### src/rtl/vend_ctrl.sv
// Main control FSM of the auto-buy vending machine: item selection, payment in
// half-yuan units, dispensing with change, and refund on cancel or inactivity.
module vend_ctrl #(
   parameter logic [7:0] PRICE0    = 8'd4,
   parameter logic [7:0] PRICE1    = 8'd5,
   parameter logic [7:0] PRICE2    = 8'd7,
   parameter logic [7:0] PRICE3    = 8'd10,
   parameter logic [3:0] TIMEOUT_S = 4'd10
) (
   input  logic       clk,
   input  logic       rstn,
   input  logic       key_sel,
   input  logic       key_ok,
   input  logic       key_cancel,
   input  logic       coin_half,
   input  logic       coin_one,
   input  logic       tick_1s,
   input  logic       flag_2s,
   output logic       flag_charge,
   output logic [1:0] state,
   output logic [1:0] item_idx,
   output logic [7:0] price,
   output logic [7:0] money_sum,
   output logic [7:0] change_out,
   output logic       goods_out,
   output logic       coin_reject
);

   typedef enum logic [1:0] {
      ST_IDLE     = 2'd0,
      ST_PAY      = 2'd1,
      ST_DISPENSE = 2'd2,
      ST_REFUND   = 2'd3
   } state_t;

   state_t     r_state,  w_state_n;
   logic [1:0] r_item,   w_item_n;
   logic [7:0] r_price,  w_price_n;
   logic [7:0] r_money,  w_money_n;
   logic [7:0] r_change, w_change_n;
   logic       r_goods,  w_goods_n;
   logic       r_charge, w_charge_n;
   logic       r_reject, w_reject_n;
   logic [3:0] r_sec,    w_sec_n;

   logic       w_coin_any;
   logic [7:0] w_coin_val;
   logic [7:0] w_sum_next;
   logic [3:0] w_sec_inc;

   // half = 1 unit, one = 2 units; both together give 3
   assign w_coin_val = {6'd0, coin_one, coin_half};
   assign w_coin_any = coin_half | coin_one;
   assign w_sum_next = r_money + w_coin_val;
   assign w_sec_inc  = r_sec + 4'd1;

   always_comb begin
      w_state_n  = r_state;
      w_item_n   = r_item;
      w_money_n  = r_money;
      w_change_n = r_change;
      w_goods_n  = r_goods;
      w_charge_n = r_charge;
      w_reject_n = 1'b0;
      w_sec_n    = r_sec;
      // price follows the registered item index, one cycle behind
      case (r_item)
         2'd0:    w_price_n = PRICE0;
         2'd1:    w_price_n = PRICE1;
         2'd2:    w_price_n = PRICE2;
         default: w_price_n = PRICE3;
      endcase

      case (r_state)
         ST_IDLE: begin
            w_reject_n = w_coin_any;
            if (key_ok) begin
               w_state_n = ST_PAY;
               w_money_n = 8'd0;
               w_sec_n   = 4'd0;
            end else if (key_sel) begin
               w_item_n = r_item + 2'd1;
            end
         end
         ST_PAY: begin
            if (key_cancel) begin
               w_state_n  = ST_REFUND;
               w_money_n  = w_sum_next;
               w_change_n = w_sum_next;
               w_charge_n = 1'b1;
            end else if (w_coin_any) begin
               w_money_n = w_sum_next;
               w_sec_n   = 4'd0;
               if (w_sum_next >= r_price) begin
                  w_state_n  = ST_DISPENSE;
                  w_goods_n  = 1'b1;
                  w_charge_n = 1'b1;
                  w_change_n = w_sum_next - r_price;
               end
            end else if (tick_1s) begin
               w_sec_n = w_sec_inc;
               if (w_sec_inc >= TIMEOUT_S) begin
                  w_sec_n = 4'd0;
                  if (r_money != 8'd0) begin
                     w_state_n  = ST_REFUND;
                     w_change_n = r_money;
                     w_charge_n = 1'b1;
                  end else begin
                     w_state_n = ST_IDLE;
                  end
               end
            end
         end
         ST_DISPENSE, ST_REFUND: begin
            // outputs hold until the timer's 2 s charge period completes
            w_reject_n = w_coin_any;
            if (flag_2s) begin
               w_state_n  = ST_IDLE;
               w_money_n  = 8'd0;
               w_change_n = 8'd0;
               w_goods_n  = 1'b0;
               w_charge_n = 1'b0;
            end
         end
         default: w_state_n = ST_IDLE;
      endcase
   end

   always_ff @(posedge clk or negedge rstn) begin
      if (!rstn) begin
         r_state  <= ST_IDLE;
         r_item   <= 2'd0;
         r_price  <= PRICE0;
         r_money  <= 8'd0;
         r_change <= 8'd0;
         r_goods  <= 1'b0;
         r_charge <= 1'b0;
         r_reject <= 1'b0;
         r_sec    <= 4'd0;
      end else begin
         r_state  <= w_state_n;
         r_item   <= w_item_n;
         r_price  <= w_price_n;
         r_money  <= w_money_n;
         r_change <= w_change_n;
         r_goods  <= w_goods_n;
         r_charge <= w_charge_n;
         r_reject <= w_reject_n;
         r_sec    <= w_sec_n;
      end
   end

   assign state       = r_state;
   assign item_idx    = r_item;
   assign price       = r_price;
   assign money_sum   = r_money;
   assign change_out  = r_change;
   assign goods_out   = r_goods;
   assign flag_charge = r_charge;
   assign coin_reject = r_reject;

endmodule

### config.mk
export PLATFORM = asap7
export DESIGN_NAME = vend_ctrl
export DESIGN_NICKNAME = d
export VERILOG_FILES = /design/src/rtl/vend_ctrl.sv
export SDC_FILE = /design/constraint.sdc
export NUM_CORES = 1
export LEC_CHECK = 0
export ABC_CLOCK_PERIOD_IN_PS = 450
export BUFFER_PORTS_ARGS = -buffer_cell BUFx2_ASAP7_75t_R
export CORE_UTILIZATION = 35
export CORNER = TC
export CTS_CLUSTER_DIAMETER = 5
export DETAILED_ROUTE_END_ITERATION = 12
export PLACE_DENSITY = 0.6
export SYNTH_ARGS = -nofsm -noshare
export SYNTH_HDL_FRONTEND = slang
export SYNTH_SLANG_ARGS = --single-unit
export TNS_END_PERCENT = 10
### constraint.sdc
# times in ps, capacitances in fF
create_clock -name clk -period 450 [get_ports clk]
set_input_delay 90 -clock clk [delete_from_list [all_inputs] [get_ports clk]]
set_output_delay 90 -clock clk [all_outputs]
set_load 2 [all_outputs]
==> run summary <==
Status = complete, no violations
Post-route minimum period = 428 ps
Post-Synthesis Cells = 240
Initial Util = 36.2%
Clock skew = 5.67 ps
R2r setup slk = 22 ps
I/O Buffers = 35
Worst-Margin Slew = 143 ps
Post_cts resized = 0
Max_slew headroom = 55.3%
Post-Syn Area = 31.2 um^2
Seq/Total Area, Yosys = 37.7%
Unrepaired setup endpoints after global routing = true
Overall routing resource usage = 6.07%
Fin cells = 389
Vias = 2396
Clock Sinks = 31
Synthesis-to-finish area growth = 24.3%
# IOs = 40
Final core occ = 45.0%
Power Density = 13400 nW/um^2
Remaining DRCs = 0
First-pass GRT wire length = 1.05 mm
Clock latency at the later pin of the worst-skew pair = 52 ps
Initial DRT Pass Iterations = 2
Hpwl dp = 504 um
R2r endpoint = change_out[3]
CP startpoint kind = flop
RD Place Congestion = 0.516
DRT iter0 DRCs = 71
Most used DFF post-synth = DFFASRHQNx1
Clock Root Buffer = BUFx2
Max clock buf depth = 2
Peak supply drop = 3.09 mV
Design Power = 520 uW
Area of the core = 86.3 um^2
CP Class = flop to flop
Area after DPL = 37.6 um^2
Routed Antenna Nets = 0
Fin. max-slew vios = 0
Die area = 131 um^2
FP Rows = 34
Register-to-Register Path Depth = 14
Synth warnings = 1
H-Tree Depth = 2
Max Clk Rate = 2.34 GHz
Final WL = 663 um
Die width = 11.4 um
Nets = 333
Share of cells above drive strength 1 = 33.3%
Fin crit share = 95.1%
Vias in the first global route = 2298
Critical Path RT = 486 ps
CTS buffer count = 5
Flops & latches, synth = 31
Wire length per cell = 1.70 um
Final hold vios = 0
Worst-path fanout max = 3
Ys async rst share = 100%
Cells after DPL = 379
Die Ht = 11.4 um
# diodes = 0
Worst EP arrival = 464 ps
Worst-path clk slew = 33 ps
Pin count of the biggest net entering global routing = 32
Max Cap Viol = 0
Synth unique cells = 37
# setup viols final = 0
Via-per-instance ratio = 6.16
Avg Inst Size Synth = 0.130 um^2
Post-route design area = 38.8 um^2
Pleak = 0.0274 uW
Worst r2r src = money_sum[0]
Worst hold path type = primary input to asynchronous set/reset pin
CTS tree = built
Crit end category = flop
Total global routing overflow = 0
## report_power, final
group	switching [uW]	internal (uW)	total [uW]
logic	168	160	328
registers	25.0	110	135
clock network	28.7	28.0	56.7
## worst max-delay path: stages (launching register included)
cell,delay [ps]
DFFASRHQNx1,67
INVx2,12
AND2x4,20
FAx1,47
BUFx3,26
FAx1,27
INVx1,19
FAx1,37
BUFx3,29
XNOR2x2,25
NOR2x1,10
AO32x1,34
AO221x1,32
NOR2x1,12
AO21x1,16
## flip-flops by register name, summed over array words and instances, names as in the netlist
| register | cells |
|---|---|
| r_sec | 4 |
| flag_charge | 1 |
| coin_reject | 1 |
| goods_out | 1 |
| state | 2 |
| price | 4 |
| change_out | 8 |
| money_sum | 8 |
| item_idx | 2 |
## synthesized netlist by cell type (2+ instances only)
cell         instances  share of area (%)
NOR2x1              14                3.9
OR3x1                9                2.5
INVx1               39                5.5
AND4x1               4                1.3
DFFASRHQNx1         31                 38
AO32x1               3                1.1
XOR2x2               2                1.0
AND2x2               9                2.5
NAND2x1             17                4.8
FAx1                 3                2.0
AO22x1               2               0.84
AO21x1              21                5.9
AOI21x1              6                2.2
AND5x1               2               0.75
OA21x2              10                3.3
OA211x2              6                2.2
NOR3x1               3                1.5
OAI21x1              8                3.0
OR2x2                5                1.4
AND3x1               7                2.0
OAI22x1              2               0.93
OR4x1                4                1.3
BUFx2               13                3.0
XNOR2x2              7                3.6
## per-layer routing
| layer | routed length (um) | global-route usage (%) | share of wire (%) |
|---|---|---|---|
| M4 | 37 | 1.68 | 5.6 |
| M2 | 275 | 13.7 | 41 |
| M3 | 329 | 12.5 | 50 |
| M5 | 20 | 1.59 | 3.0 |
| M7 | 0 | 0 | 0 |
| M6 | 0 | 0 | 0 |
## logic make-up (layout without fill, tap and decap cells)
group	count (synthesis)	count (layout)	synth area share, %
flip-flops	31	31	37.7
AO/OA/AOI/OAI	63	64	22.3
XOR/XNOR	10	10	5.19
other	2	35	0.280
adder cells (fa/ha/maj)	4	4	2.38
AND/OR/NAND/NOR	76	76	22.9
buffers and inverters	54	101	9.25
## placed cells by master (no fill, tap or decap), drive strengths merged, types with 3 or more instances in the layout
cell type | Yosys | layout
AND2 | 9 | 9
AND3 | 7 | 7
AND4 | 4 | 4
AO21 | 21 | 21
AO32 | 3 | 3
AOI21 | 6 | 6
BUF | 15 | 62
DFFASRHQN | 31 | 31
FA | 3 | 3
INV | 39 | 39
NAND2 | 17 | 17
NOR2 | 14 | 14
NOR3 | 3 | 3
OA21 | 10 | 10
OA211 | 6 | 6
OAI21 | 8 | 8
OR2 | 5 | 5
OR3 | 9 | 9
OR4 | 4 | 4
TIEHI | 1 | 31
TIELO | 1 | 4
XNOR2 | 8 | 8
## metrics by stage
| stage | hold slack, ps | TNS (ps) | setup WS (ps) |
|---|---|---|---|
| after detailed placement | 59.4 | -199 | -22.8 |
| after CTS | 57.6 | 0 | 10.7 |
| after global routing | 57.4 | -3.25 | -1.67 |
| final | 56.3 | 0 | 22.1 |
| after floorplan | 56.0 | -130 | -27.9 |
| after global placement | 59.2 | -118 | -15.1 |
## worst max path at each step
stage	slack (ps)	depth (start not counted)	from	end
after global placement	-15	13	coin_half	change_out[5]
after detailed placement	-23	13	coin_half	change_out[5]
final	22	14	money_sum[0]	change_out[3]
after floorplan	-28	13	money_sum[0]	change_out[6]
after global routing	-2	14	money_sum[0]	state[0]
after CTS	11	13	money_sum[0]	change_out[4]
## layout make-up
| cell class | count | area (um^2) |
|---|---|---|
| Inverter | 39 | 1.72 |
| Sequential cell | 31 | 11.8 |
| Multi-Input combinational cell | 154 | 16.8 |
| Clock buffer | 7 | 0.744 |
| Timing Repair Buffer | 55 | 4.30 |
| Tie cell | 35 | 1.53 |
| Tap cell | 68 | 1.98 |
| Fill cell | 497 | 47.5 |
## what timing repair did
action	in CTS	in global routing
hold buffers	0	0
endpoints found under the setup margin	0	11
setup buffers	0	2
(Power assumes the default switching activity.)
